File: config.mk
export PLATFORM = asap7
export DESIGN_NAME = fetch_queue
export DESIGN_NICKNAME = d
export VERILOG_FILES = /design/src/rtl/fetch_queue.sv
export SDC_FILE = /design/constraint.sdc
export NUM_CORES = 1
export LEC_CHECK = 0
export ABC_CLOCK_PERIOD_IN_PS = 290
export CAP_MARGIN = 30
export CORE_MARGIN = 1.5
export CORE_UTILIZATION = 35
export CORNER = BC
export DETAILED_ROUTE_END_ITERATION = 10
export DONT_BUFFER_PORTS = 1
export MAX_ROUTING_LAYER = M5
export PLACE_DENSITY = 0.61
export RECOVER_POWER = 25
export SETUP_SLACK_MARGIN = 15.0
export SYNTH_ARGS = -nofsm -noshare
export SYNTH_HDL_FRONTEND = slang
export SYNTH_SLANG_ARGS = --single-unit
File: constraint.sdc
# times in ps, capacitances in fF
create_clock -name CLK -period 290 [get_ports CLK]
set_clock_uncertainty 10 [all_clocks]
set_input_delay 58 -clock CLK [delete_from_list [all_inputs] [get_ports CLK]]
set_output_delay 58 -clock CLK [all_outputs]
set_load 1 [all_outputs]
File: src/rtl/fetch_queue.sv
// fetch_queue: sequential-PC instruction fetch with a DEPTH-entry {pc, ir} output FIFO and redirect flush.
// Optional FETCH_QUEUE_STAT_EN adds STAT_FETCHED (pops) and STAT_STALL (ready-but-empty cycles).
module fetch_queue #(
  parameter int unsigned DEPTH    = 4,
  parameter logic [31:0] RESET_PC = 32'h0
) (
  input  logic        CLK,
  input  logic        RST,
  output logic        IMEM_REQ,
  output logic [31:0] IMEM_ADDR,
  input  logic [31:0] IMEM_DATA,
  input  logic        REDIRECT,
  input  logic [31:0] REDIRECT_PC,
  output logic        OUT_VALID,
  input  logic        OUT_READY,
  output logic [31:0] OUT_PC,
  output logic [31:0] OUT_IR
`ifdef FETCH_QUEUE_STAT_EN
  ,
  output logic [31:0] STAT_FETCHED,
  output logic [31:0] STAT_STALL
`endif
);

  localparam int unsigned AW = (DEPTH > 1) ? $clog2(DEPTH) : 1;
  localparam int unsigned CW = AW + 1;
  localparam int unsigned SW = AW + 2;
  localparam logic [31:0] WORD_MASK = 32'hFFFF_FFFC;

  logic [31:0]   fetch_pc;
  logic [31:0]   pend_pc;
  logic          pend;
  logic [CW-1:0] count;
  logic [AW-1:0] rd_ptr;
  logic [AW-1:0] wr_ptr;
  logic [31:0]   pc_mem [DEPTH];
  logic [31:0]   ir_mem [DEPTH];

  logic [SW-1:0] credit_c;
  logic          push_c;
  logic          pop_c;

  // Credits count buffered plus in-flight words; the same-cycle pop is deliberately ignored.
  always_comb begin
    credit_c  = SW'(count) + SW'(pend);
    IMEM_REQ  = !RST && !REDIRECT && (credit_c < SW'(DEPTH));
    OUT_VALID = (count != '0) && !REDIRECT;
    push_c    = pend && !REDIRECT;
    pop_c     = OUT_VALID && OUT_READY;
    OUT_PC    = OUT_VALID ? pc_mem[rd_ptr] : 32'h0;
    OUT_IR    = OUT_VALID ? ir_mem[rd_ptr] : 32'h0;
  end

  assign IMEM_ADDR = fetch_pc;

  // Fetch PC, in-flight tracking and FIFO bookkeeping; redirect overrides everything else.
  always_ff @(posedge CLK or posedge RST) begin
    if (RST) begin
      fetch_pc <= RESET_PC & WORD_MASK;
      pend_pc  <= 32'h0;
      pend     <= 1'b0;
      count    <= '0;
      rd_ptr   <= '0;
      wr_ptr   <= '0;
    end else if (REDIRECT) begin
      fetch_pc <= REDIRECT_PC & WORD_MASK;
      pend     <= 1'b0;
      count    <= '0;
      rd_ptr   <= '0;
      wr_ptr   <= '0;
    end else begin
      pend <= IMEM_REQ;
      if (IMEM_REQ) begin
        pend_pc  <= fetch_pc;
        fetch_pc <= fetch_pc + 32'd4;
      end
      if (push_c) wr_ptr <= wr_ptr + AW'(1);
      if (pop_c)  rd_ptr <= rd_ptr + AW'(1);
      if (push_c && !pop_c)      count <= count + CW'(1);
      else if (!push_c && pop_c) count <= count - CW'(1);
    end
  end

  // Storage needs no reset: count gates every read.
  always_ff @(posedge CLK) begin
    if (push_c) begin
      pc_mem[wr_ptr] <= pend_pc;
      ir_mem[wr_ptr] <= IMEM_DATA;
    end
  end

  a_no_push_when_full : assert property (@(posedge CLK) disable iff (RST)
    !(push_c && (count == CW'(DEPTH))));

`ifdef FETCH_QUEUE_STAT_EN
  always_ff @(posedge CLK or posedge RST) begin
    if (RST) begin
      STAT_FETCHED <= 32'h0;
      STAT_STALL   <= 32'h0;
    end else begin
      if (pop_c) STAT_FETCHED <= STAT_FETCHED + 32'd1;
      if (OUT_READY && !OUT_VALID && !REDIRECT) STAT_STALL <= STAT_STALL + 32'd1;
    end
  end
`endif

endmodule

# After elaboration in Yosys (flattened, before gate mapping)
# Memory sizes are Yosys's and may differ from the RTL's.
# Cells that the tools add are included.
# classes
add_sub_neg	6
magnitude_cmp	1
muxes	14
bitwise	1
reduce_logical	17
# ops
operator	n
32-bit two-way mux	4
32-bit by 3-bit adder with 32-bit output, second input constant	1
3-bit two-way mux	3
2-bit two-way mux	4
1-bit logical AND	7
2-bit nonzero test	3
3-bit nonzero test	2
2-bit by 1-bit adder with 2-bit output, second input constant	2
3-bit by 1-bit adder with 4-bit output	1
1-bit logical NOT	4
4-bit by 3-bit less-than comparator with 1-bit output, second input constant	1
3-bit by 1-bit adder with 3-bit output, second input constant	1
1-bit two-way mux	3
3-bit by 1-bit subtractor with 3-bit output, second input constant	1
2-bit AND reduction	1
1-bit NOT	1
# totals
reg_bits	72
mem_bits_rw	256
mem_count	2
# mem_list
name	depth	width	read_ports	rd_clocked_by_memory_dff	write_ports	line_no	text
ir_mem	4	32	1	0	1	37	logic [31:0] ir_mem [DEPTH];
pc_mem	4	32	1	0	1	36	logic [31:0] pc_mem [DEPTH];

# Depth between registers and ports, before layout
# Gate-level depths: netlist of the first run.
# logic_depth
word_depth	7
depth_mapped	9
mapped_depth_nobuf	7

# Least setup slack after synthesis of the first run
# Ideal clock, no wire load.
# synth_timing
path_kind	input -> register
start	in REDIRECT
end	reg count[1]
setup_ps	15.4
arrival_time_ps	232.7
path_slack_ps	31.9
cell_stages	8
path_buffers	1
cell_sequence	BUFx2 AO31x2 OR2x2 NAND2x1 FAx1 AND2x2 OR4x1 NAND3x1
# synth_via
elab_chain_cells	7
# synth_lines
element	line_no	text
from (decl)	12	input logic REDIRECT,
1-bit logical NOT	47, 48	
1-bit logical AND	47	OUT_VALID = (count != '0) && !REDIRECT;
1-bit logical AND	49	pop_c = OUT_VALID && OUT_READY;
1-bit logical NOT	79	if (push_c && !pop_c) count <= count + CW'(1);
1-bit logical AND	79	
3-bit two-way mux	79	
3-bit two-way mux	65	end else if (REDIRECT) begin
to (signal assigned)	79	
to (signal assigned)	80	else if (!push_c && pop_c) count <= count - CW'(1);
to (decl)	33	logic [CW-1:0] count;
# Several ways; a longest one is shown, not always the timed one.
# A chain may end at the register's enable or synchronous reset.

# Final worst setup path of the first run
# layout_timing
start	reg rd_ptr[0]
end	out OUT_IR[28]
# layout_via
elab_chain_cells	2
# layout_lines
element	line_no	text
from (decl)	34	logic [AW-1:0] rd_ptr;
from (signal assigned)	78	if (pop_c) rd_ptr <= rd_ptr + AW'(1);
memory 4 x 32 bit	--	
32-bit two-way mux	51	OUT_IR = OUT_VALID ? ir_mem[rd_ptr] : 32'h0;
to (decl)	17	output logic [31:0] OUT_IR
# Every way passes these cells.

==> out/qor.yml, run 1 <==
setup_path:
  crit_path_cell_trace: "BUFx6f, BUFx6f, BUFx4f, BUFx16f, NAND2x1, OA211x2, OA21x2"
  cp_max_fo: 6
  r2r_slack_ps: 7
  r2r_start: "count[1]"
  critPathSlowestCell: "DFFASRHQNx1"
  endpoint_kind: "primary output"
  start_kind: "register"
  slowest_delay_ps: 43
  rr_worst_depth: 10
  startpoint: "rd_ptr[0]"
  crit_end: "OUT_IR[28]"
  crit_path_frequent_cell: "BUFx6f"
  path_class: "register to primary output"
  r2r_end: "IMEM_ADDR[3]"
  arrival_ps: 234
  cp_data_required_time_ps: 222
sta:
  post-route-period-util: 1.040
  fin_crit_ps: 301.7
  finalHoldViolCount: 0
  fmax_ghz: 3.314
  report.final.slew_viol_count: 0
  setup_viol: 62
  rsz0062_at_grt: "yes"
  max_slew_margin: 0.2706
  finalWorstSetupSlack_ps: -11.72
  worst_pin_slew_ps: 233.4
global_route:
  grt_usage: 0.09860
  grt_first_pass_wirelength_um: 7726
  globalRouteOverflowTotal: 0
  grt_max_degree: 69
  grt_pass1_vias: 13850
detailed_routing:
  drtIter0Drc: 280
  drtAntennaViolNets: 0
  drc: 0
  wl_um: 5270
  wl_per_cell_um: 2.529
  vias_per_cell: 7.327
  dr.pass1.iters: 4
  via_count: 15270
die:
  fp.dieW_um: 27.97
  die_area_um2: 782.5
  die_h_um: 27.97
  num_rows: 92
  ioPinCount: 166
  fp.coreArea_um2: 619.7
  start_util: 0.3523
clock_network:
  ctsRootBufferMaster: "BUFx8"
  clockBufferDepth: 3
  cts.sinks: 316
  cts_tree: "done"
  h-tree-depth: 1
  clk_latency_ps: 70
  cts_buffers: 19
  clk_pin_slew_worst_paths_ps: 15
synthesis:
  yosysWarnings: 1
  synth_cells: 1671
  ys_seq_area_frac: 0.4493
  synth.avg_cell_area_um2: 0.1306
  netlist_area_um2: 218.3
  synth_cell_types: 43
  ys_ff_latch: 316
pwr:
  power.density_nw_per_um2: 25290
  leakagePower_nw: 172.1
  peakVddDrop_mv: 7.718
run:
  maxCapViolCount: 0
finish:
  fin_area_um2: 252.8
  diodes: 0
  fill_cells: 2932
  drive_gt1_frac: 0.3984
  syn2layout_area_growth_pct: 15.78
  fin_nets: 1956
  final_cell_count_no_fill: 2084
min_path:
  hp-class: "input port to register"
place:
  place_inst: 1840
  placed_area_um2: 222.2
  dpl.hpwl_um: 3148
  portBuffers: 0
  place_congestion: 0.5919
outcome:
  violations: "negative setup slack"
  outcome: "complete, but fails checks"
[worst min path at each step]
stage                        from             to  cells after the start
finish                   REDIRECT  IMEM_ADDR[30]                      2
global route             REDIRECT  IMEM_ADDR[30]                      2
CTS                      REDIRECT  IMEM_ADDR[30]                      2
detailed placement  pc_mem[0][13]  pc_mem[0][13]                      1
global placement    pc_mem[0][12]  pc_mem[0][12]                      1
floorplan           pc_mem[0][10]  pc_mem[0][10]                      1
[cells by family (layout without fill, tap and decap cells)]
kind of cell               count (synthesis)  count (layout)  share of synthesized area
AOI/OAI and AO/OA                        538             538                     0.2595
and+or+nand+nor                          509             509                     0.2088
DFF                                      316             316                     0.4493
buffers and inverters                    301             460                    0.07801
xor gates and xnor gates                   4               4                   0.003005
other                                      2              72                  0.0004007
adders and majority gates                  1               1                  0.0009350
[Yosys cell counts]
cell | instances | area (µm²)
NOR3x1 | 3 | 0.4811
OR2x2 | 10 | 0.8748
OR4x1 | 9 | 0.9185
OAI21x1 | 1 | 0.1166
AO31x2 | 1 | 0.2333
BUFx3 | 1 | 0.08748
OA21x2 | 153 | 15.62
AND3x1 | 13 | 1.137
OR3x1 | 23 | 2.012
NAND2x1 | 213 | 18.63
AO222x2 | 3 | 0.5249
AND2x2 | 140 | 12.25
AOI211x1 | 1 | 0.1750
INVx2 | 1 | 0.05832
OR5x1 | 5 | 0.5832
DFFHQNx1 | 248 | 72.32
AOI21x1 | 64 | 7.465
OR4x2 | 1 | 0.1166
AO21x1 | 160 | 14.00
OR2x4 | 2 | 0.2333
XOR2x2 | 1 | 0.1604
OR3x2 | 3 | 0.3062
OR3x4 | 2 | 0.2624
TIEHIx1 | 1 | 0.04374
NAND3x1 | 3 | 0.4811
BUFx4f | 2 | 0.2333
OA211x2 | 128 | 14.93
NOR2x1 | 77 | 6.736
AND5x1 | 3 | 0.3499
OA31x2 | 1 | 0.2187
BUFx2 | 122 | 8.894
AOI22x1 | 1 | 0.1458
AND4x1 | 2 | 0.2041
BUFx6f | 1 | 0.1458
AO22x1 | 6 | 0.7873
XNOR2x2 | 2 | 0.3208
AO221x1 | 8 | 1.166
XNOR2x1 | 1 | 0.1750
INVx1 | 174 | 7.611
DFFASRHQNx1 | 68 | 25.78
AO32x1 | 11 | 1.283
FAx1 | 1 | 0.2041
TIELOx1 | 1 | 0.04374
[registers in the layout, indices dropped and copies added, names as in the netlist]
register and count:
pend_pc 30, count 3, pc_mem 120, ir_mem 128, wr_ptr 2, rd_ptr 2
IMEM_ADDR 30, pend 1
[routing by layer]
metal	GRT usage	wire (µm)
M7	-	0
M6	-	0
M5	0.01178	115
M4	0.02212	453
M3	0.1475	2459
M2	0.1878	2242
[per-stage QoR]
step             util  TNS, ps  hold WS [ps]  power, mW  setup slack (ps)
3_5_place_dp   0.3585        0         26.54      4.638             36.28
3_3_place_gp   0.3585        0         26.12      4.614             38.36
6_report       0.4079   -470.4         3.860      6.392            -11.72
4_1_cts        0.3977   -213.8        0.3048      6.202            -6.710
2_1_floorplan       -        0         25.45      4.436             31.93
5_1_grt        0.4079   -982.4        0.6137      6.583            -19.94
[what timing repair did]
item,in CTS,in global routing
gates cloned,11,13
setup buffers,17,13
gates resized for setup,44,69
hold endpoints to repair,228,7
pin swaps,18,44
hold buffers,155,1
setup endpoints to repair,64,63
[layout make-up]
cell class	count	area (µm²)	share of cell area
inverter	175	7.727	0.03057
timing repair buffer	251	26.01	0.1029
clock inverter	8	1.006	0.003980
clock buffer	26	7.144	0.02826
sequential	316	98.09	0.3881
tie	72	3.149	0.01246
multi-input combinational	1052	104.3	0.4125
tap	184	5.365	0.02123
[report_power, final]
group	total (mW)	internal, mW	switching [mW]
sequential	2.84	2.44	0.401
clock	1.35	0.714	0.634
combinational	2.20	1.26	0.940
[cells in the final DEF (no fill, tap or decap), drive strengths merged, types with 4 or more instances in the layout]
master,Yosys,layout
BUF,126,277
DFFHQN,248,248
NAND2,213,213
INV,175,182
AO21,160,160
OA21,153,153
AND2,140,140
OA211,128,128
NOR2,77,77
DFFASRHQN,68,68
TIEHI,1,68
AOI21,64,64
OR3,28,28
AND3,13,13
OR2,12,12
AO32,11,11
OR4,10,10
AO221,8,8
AO22,6,6
OR5,5,5
TIELO,1,4
[worst max-delay path, delay by kind of cell (launching register included)]
family	cells	cell delay, ps
DFF	1	43
buffers and inverters	4	66
AOI/OAI and AO/OA	2	45
and+or+nand+nor	1	6
Note: power is estimated with default switching activity, not from simulation.
==> inputs of run 2 (changes only) <==
--- a/config.mk
+++ b/config.mk
@@ -19,3 +19,4 @@
 export SYNTH_ARGS = -nofsm -noshare
 export SYNTH_HDL_FRONTEND = slang
 export SYNTH_SLANG_ARGS = --single-unit
+export TNS_END_PERCENT = 5
==> out/qor.yml, run 2 (synthesized netlist as in run 1, its figures left out) <==
outcome:
  outcome: "complete, but fails checks"
  violations: "negative setup slack"
setup_path:
  start_kind: "register"
  arrival_ps: 233  # about the same
  cp_data_required_time_ps: 222  # about the same
  endpoint_kind: "primary output"
  cp_max_fo: 7  # +1
  path_class: "register to primary output"
clock_network:
  clockBufferDepth: 3  # unchanged
  ctsRootBufferMaster: "BUFx8"
  cts_buffers: 19  # unchanged
  cts.sinks: 316  # unchanged
  h-tree-depth: 1  # unchanged
  clk_latency_ps: 70  # about the same
  clk_pin_slew_worst_paths_ps: 15  # about the same
  cts_tree: "done"
place:
  placed_area_um2: 222.2  # unchanged
  portBuffers: 0  # unchanged
  dp_slack_ps: 36.28  # unchanged
  dpl.hpwl_um: 3148  # unchanged
  place_congestion: 0.5919  # unchanged
detailed_routing:
  drtAntennaViolNets: 0  # unchanged
  wl_per_cell_um: 2.516  # -0.51%
  vias_per_cell: 7.391  # +0.87%
  wl_um: 5213  # -1.1%
  dr.pass1.iters: 4  # unchanged
  via_count: 15310  # +0.29%
  dr_wl_m4_um: 455  # +0.44%
  top_layer: "M5"
  m2Wirelength_um: 2231  # -0.49%
  drtIter0Drc: 289  # +3.2%
  wl_m3_um: 2409  # -2.0%
  drc: 0  # unchanged
sta:
  worst_pin_slew_ps: 232.4  # -1.025 ps
  setup_viol: 49  # -21%
  finalHoldViolCount: 0  # unchanged
  report.final.slew_viol_count: 0  # unchanged
  fin_crit_ps: 301.3  # -0.4303 ps
  holdWs_ps: 3.997  # +0.1375 ps
  fmax_ghz: 3.319  # +0.14%
  max_slew_margin: 0.2738  # +0.003204
  rsz0062_at_grt: "yes"
  finalWorstSetupSlack_ps: -11.29  # +0.4303 ps
  post-route-period-util: 1.039  # -0.001484
  fin_tns_setup_ps: -396.9  # +73.59 ps
finish:
  fin_area_um2: 251.4  # -0.53%
  diodes: 0  # unchanged
  final_common_cell: "DFFHQNx1"
  reg.largest.list: "ir_mem (128), pc_mem (120)"
  largest_reg_flops: 128  # unchanged
  layout_common_cells: "DFFHQNx1 (248), NAND2x1 (183), INVx1 (171)"
  postLayoutCoreUtil: 0.4057  # -0.002164
  drive_gt1_frac: 0.4015  # +0.003062
  fin_nets: 1944  # -0.61%
  syn2layout_area_growth_pct: 15.17
  fill_cells: 2919  # -0.44%
  top_register: "ir_mem"
global_route:
  grt_usage: 0.09623  # -0.002367
  grt_max_degree: 69  # unchanged
  grt_first_pass_wirelength_um: 7564  # -2.1%
  globalRouteOverflowTotal: 0  # unchanged
  grt_pass1_vias: 13690  # -1.2%
die:
  fp.coreArea_um2: 619.7  # unchanged
  fp.dieW_um: 27.97  # unchanged
  die_h_um: 27.97  # unchanged
  num_rows: 92  # unchanged
  ioPinCount: 166  # unchanged
  die_area_um2: 782.5  # unchanged
  start_util: 0.3523  # unchanged
min_path:
  hp-class: "input port to register"
pwr:
  leakagePower_nw: 169.8  # -1.4%
  power.density_nw_per_um2: 25260  # -0.13%
  peakVddDrop_mv: 8.175  # +5.9%
run:
  maxCapViolCount: 0  # unchanged
## run 2: critical path, stage by stage (launching register included)
cell         delay, ps
DFFASRHQNx1         43
BUFx6f              18
BUFx12f             15
BUFx12f             16
BUFx12f             14
NAND2x1              6
OA211x2             26
OA21x2              21
## run 2: metal layers
metal | vias to the layer above | track usage
M7 | - | -
M6 | 0 | -
M3 | 790 | 0.1433
M1 | 5872 | -
M4 | 108 | 0.02197
M2 | 8544 | 0.1834
M5 | 0 | 0.01183
## run 2: worst paths after layout
path	from	end	slack (ps)	depth (start not counted)
max	rd_ptr[0]	OUT_PC[29]	-11	7
min reg2reg	pc_mem[0][3]	pc_mem[0][3]	26	1
min in group asynchronous	RST	count[2]	56	4
max in group asynchronous	RST	pend_pc[20]	166	4
min	REDIRECT	IMEM_ADDR[30]	4	2
max reg2reg	IMEM_ADDR[2]	IMEM_ADDR[31]	20	6
## run 2: stage by stage
step,power (mW),instances
after CTS,6.119,2041
final,6.350,2072
after global placement,4.614,1840
after global routing,6.538,2072
after floorplan,4.436,1741
after detailed placement,4.638,1840
## run 2: area by class of cell
class / count / area (µm²) / share of cell area
tie cells: 72 / 3.149 / 0.01253
repair buffers: 239 / 24.04 / 0.09563
well taps: 184 / 5.365 / 0.02134
clock inverters: 8 / 1.006 / 0.004001
flip-flops and latches: 316 / 98.09 / 0.3902
clock buffers: 26 / 7.144 / 0.02842
inverters: 175 / 7.713 / 0.03068
multi-input cells: 1052 / 104.9 / 0.4172
## run 2: what timing repair did
action | CTS | global route
gates cloned | 4 | 17
hold buffers | 155 | 1
gates resized for setup | 30 | 79
setup endpoints to repair | 64 | 63
pin swaps | 14 | 48
hold endpoints to repair | 228 | 7
setup buffers | 8 | 13
## run 2: where the power goes
group	leakage (nW)	switching (mW)	internal (mW)
clock	7.75	0.636	0.714
combinational	117	0.933	1.21
sequential	45.1	0.407	2.44
==> inputs of run 3 (changes only) <==
--- a/config.mk
+++ b/config.mk
@@ -5,7 +5,7 @@
 export SDC_FILE = /design/constraint.sdc
 export NUM_CORES = 1
 export LEC_CHECK = 0
-export ABC_CLOCK_PERIOD_IN_PS = 290
+export ABC_CLOCK_PERIOD_IN_PS = 300
 export CAP_MARGIN = 30
 export CORE_MARGIN = 1.5
 export CORE_UTILIZATION = 35
@@ -19,4 +19,4 @@
 export SYNTH_ARGS = -nofsm -noshare
 export SYNTH_HDL_FRONTEND = slang
 export SYNTH_SLANG_ARGS = --single-unit
-export TNS_END_PERCENT = 5
+export TNS_END_PERCENT = 50
==> constraint.sdc (replaced) <==
# times in ps, capacitances in fF
create_clock -name CLK -period 300 [get_ports CLK]
set_clock_uncertainty 10 [all_clocks]
set_input_delay 60 -clock CLK [delete_from_list [all_inputs] [get_ports CLK]]
set_output_delay 60 -clock CLK [all_outputs]
set_load 1 [all_outputs]
==> out/qor.yml, run 3 (synthesized netlist as in run 1, its figures left out) <==
setup_path:
  r2r_slack_ps: -3  # -23 ps
  arrival_ps: 238  # +5 ps
  start_kind: "register"
  endpoint_kind: "primary output"
  r2r_end: "IMEM_ADDR[15]"
  cp_max_fo: 9  # +2
  path_class: "register to primary output"
  cp_data_required_time_ps: 230  # +8 ps
  rr_worst_depth: 7  # +1
  r2r_start: "count[0]"
sta:
  finalWorstSetupSlack_ps: -8.062  # +3.227 ps
  report.final.slew_viol_count: 0  # unchanged
  setup_viol: 37  # -24%
  finalHoldViolCount: 0  # unchanged
  post-route-period-util: 1.027
  max_slew_margin: 0.4166  # +0.1428
  rsz0062_at_grt: "yes"
  fin_crit_ps: 308.1
  worst_pin_slew_ps: 186.7  # -45.71 ps
  fin_tns_setup_ps: -167.5  # +229.4 ps
  fmax_ghz: 3.246
  holdWs_ps: 5.306  # +1.309 ps
finish:
  fin_nets: 1944  # unchanged
  drive_gt1_frac: 0.4004  # -0.001059
  final_common_cell: "DFFHQNx1"
  layout_common_cells: "DFFHQNx1 (248), NAND2x1 (181), INVx1 (172)"
  fill_cells: 2905  # -0.48%
  top_register: "ir_mem"
  fin_area_um2: 252.6  # +0.47%
  largest_reg_flops: 128  # unchanged
  diodes: 0  # unchanged
  syn2layout_area_growth_pct: 15.71
  reg.largest.list: "ir_mem (128), pc_mem (120)"
die:
  num_rows: 92  # unchanged
  fp.coreArea_um2: 619.7  # unchanged
  die_area_um2: 782.5  # unchanged
  die_h_um: 27.97  # unchanged
  ioPinCount: 166  # unchanged
  fp.dieW_um: 27.97  # unchanged
  start_util: 0.3523  # unchanged
detailed_routing:
  drc: 0  # unchanged
  m2Wirelength_um: 2288  # +2.6%
  drtAntennaViolNets: 0  # unchanged
  drtIter0Drc: 342  # +18%
  wl_per_cell_um: 2.559  # +1.7%
  dr_wl_m4_um: 460  # +1.1%
  wl_um: 5303  # +1.7%
  vias_per_cell: 7.337  # -0.72%
  via_count: 15200  # -0.72%
  wl_m3_um: 2446  # +1.5%
  dr.pass1.iters: 4  # unchanged
pwr:
  leakagePower_nw: 171.1  # +0.78%
  peakVddDrop_mv: 7.421  # -9.2%
  power.density_nw_per_um2: 24510  # -2.9%
place:
  dp_slack_ps: 42.17  # +5.884 ps
  place_congestion: 0.6014  # +1.6%
  dpl.hpwl_um: 3232  # +2.6%
  portBuffers: 0  # unchanged
  placed_area_um2: 222.3  # about the same
global_route:
  grt_usage: 0.1020  # +0.005763
  grt_first_pass_wirelength_um: 7966  # +5.3%
  grt_pass1_vias: 13970  # +2.1%
  globalRouteOverflowTotal: 0  # unchanged
  grt_max_degree: 61  # -12%
min_path:
  hold_depth: 3  # +1
  worstHoldEndpoint: "IMEM_ADDR[25]"
  min_from: "REDIRECT_PC[25]"
  hp-class: "input port to register"
clock_network:
  h-tree-depth: 1  # unchanged
  cts_tree: "done"
  cts.sinks: 316  # unchanged
  ctsRootBufferMaster: "BUFx8"
  clk_pin_slew_worst_paths_ps: 14  # about the same
  cts_buffers: 19  # unchanged
  clk_latency_ps: 70  # about the same
  clockBufferDepth: 3  # unchanged
outcome:
  outcome: "complete, but fails checks"
  violations: "negative setup slack"
run:
  maxCapViolCount: 0  # unchanged
-- run 3: changes by cell type in the layout (fill, tap and decap cells not counted), moves of 3 or more --
| cell | previous run | this run |
|---|---|---|
| BUFx4f | 9 | 5 |
| BUFx2 | 160 | 164 |
| INVx2 | 4 | 1 |
| BUFx12f | 14 | 17 |
| AND3x1 | 9 | 12 |
| AND3x2 | 4 | 1 |
-- run 3: worst max-delay path: stages, from the launching register on --
cell and delay [ps]:
DFFASRHQNx1 46, BUFx3 20, BUFx6f 14, BUFx12f 15, BUFx12f 16, NAND2x1 7
OA211x2 25, OA21x2 18
-- run 3: repair_timing --
| action | in CTS | in global routing |
|---|---|---|
| gates cloned | 16 | 6 |
| hold buffers | 154 | 0 |
| setup endpoints to repair | 63 | 62 |
| pin swaps | 36 | 44 |
| setup buffers | 19 | 3 |
| hold endpoints to repair | 190 | 0 |
| resized for setup | 76 | 35 |
-- run 3: cell type report --
class	count	area (µm²)	area share
Multi-Input combinational cell	1052	105.0	0.4156
Sequential cell	316	98.09	0.3883
Timing Repair Buffer	239	24.84	0.09835
Inverter	175	7.727	0.03059
Clock buffer	29	7.509	0.02973
Tap cell	184	5.365	0.02124
Tie cell	72	3.149	0.01247
Clock inverter	5	0.9331	0.003694
-- run 3: worst max path at each step --
stage	start	slack (ps)	end
CTS	rd_ptr[0]	-9	OUT_PC[21]
detailed placement	REDIRECT	42	count[1]
global route	rd_ptr[0]	-20	OUT_PC[24]
floorplan	REDIRECT	40	count[1]
finish	rd_ptr[0]	-8	OUT_IR[1]
global placement	REDIRECT	48	count[1]
-- run 3: metrics by stage --
stage / util / std cells / total power, mW
finish: 0.4076 / 2072 / 6.192
global route: 0.4076 / 2072 / 6.379
CTS: 0.4035 / 2063 / 6.127
detailed placement: 0.3588 / 1840 / 4.487
global placement: 0.3588 / 1840 / 4.462
floorplan: - / 1741 / 4.288
-- run 3: where the power goes --
group / switching (mW) / leakage, nW / internal (mW)
sequential: 0.395 / 45.1 / 2.36
clock: 0.598 / 7.78 / 0.709
combinational: 0.920 / 118 / 1.21
total: 1.91 / 171 / 4.28
-- run 3: per-layer routing --
layer  up-vias  global-route usage  share of wire
M7           -                   -              0
M6           0                   -              0
M1        5871                   -              -
M4         113             0.02071          0.087
M5           0             0.01239          0.020
M2        8399              0.1955           0.43
M3         820              0.1531           0.46
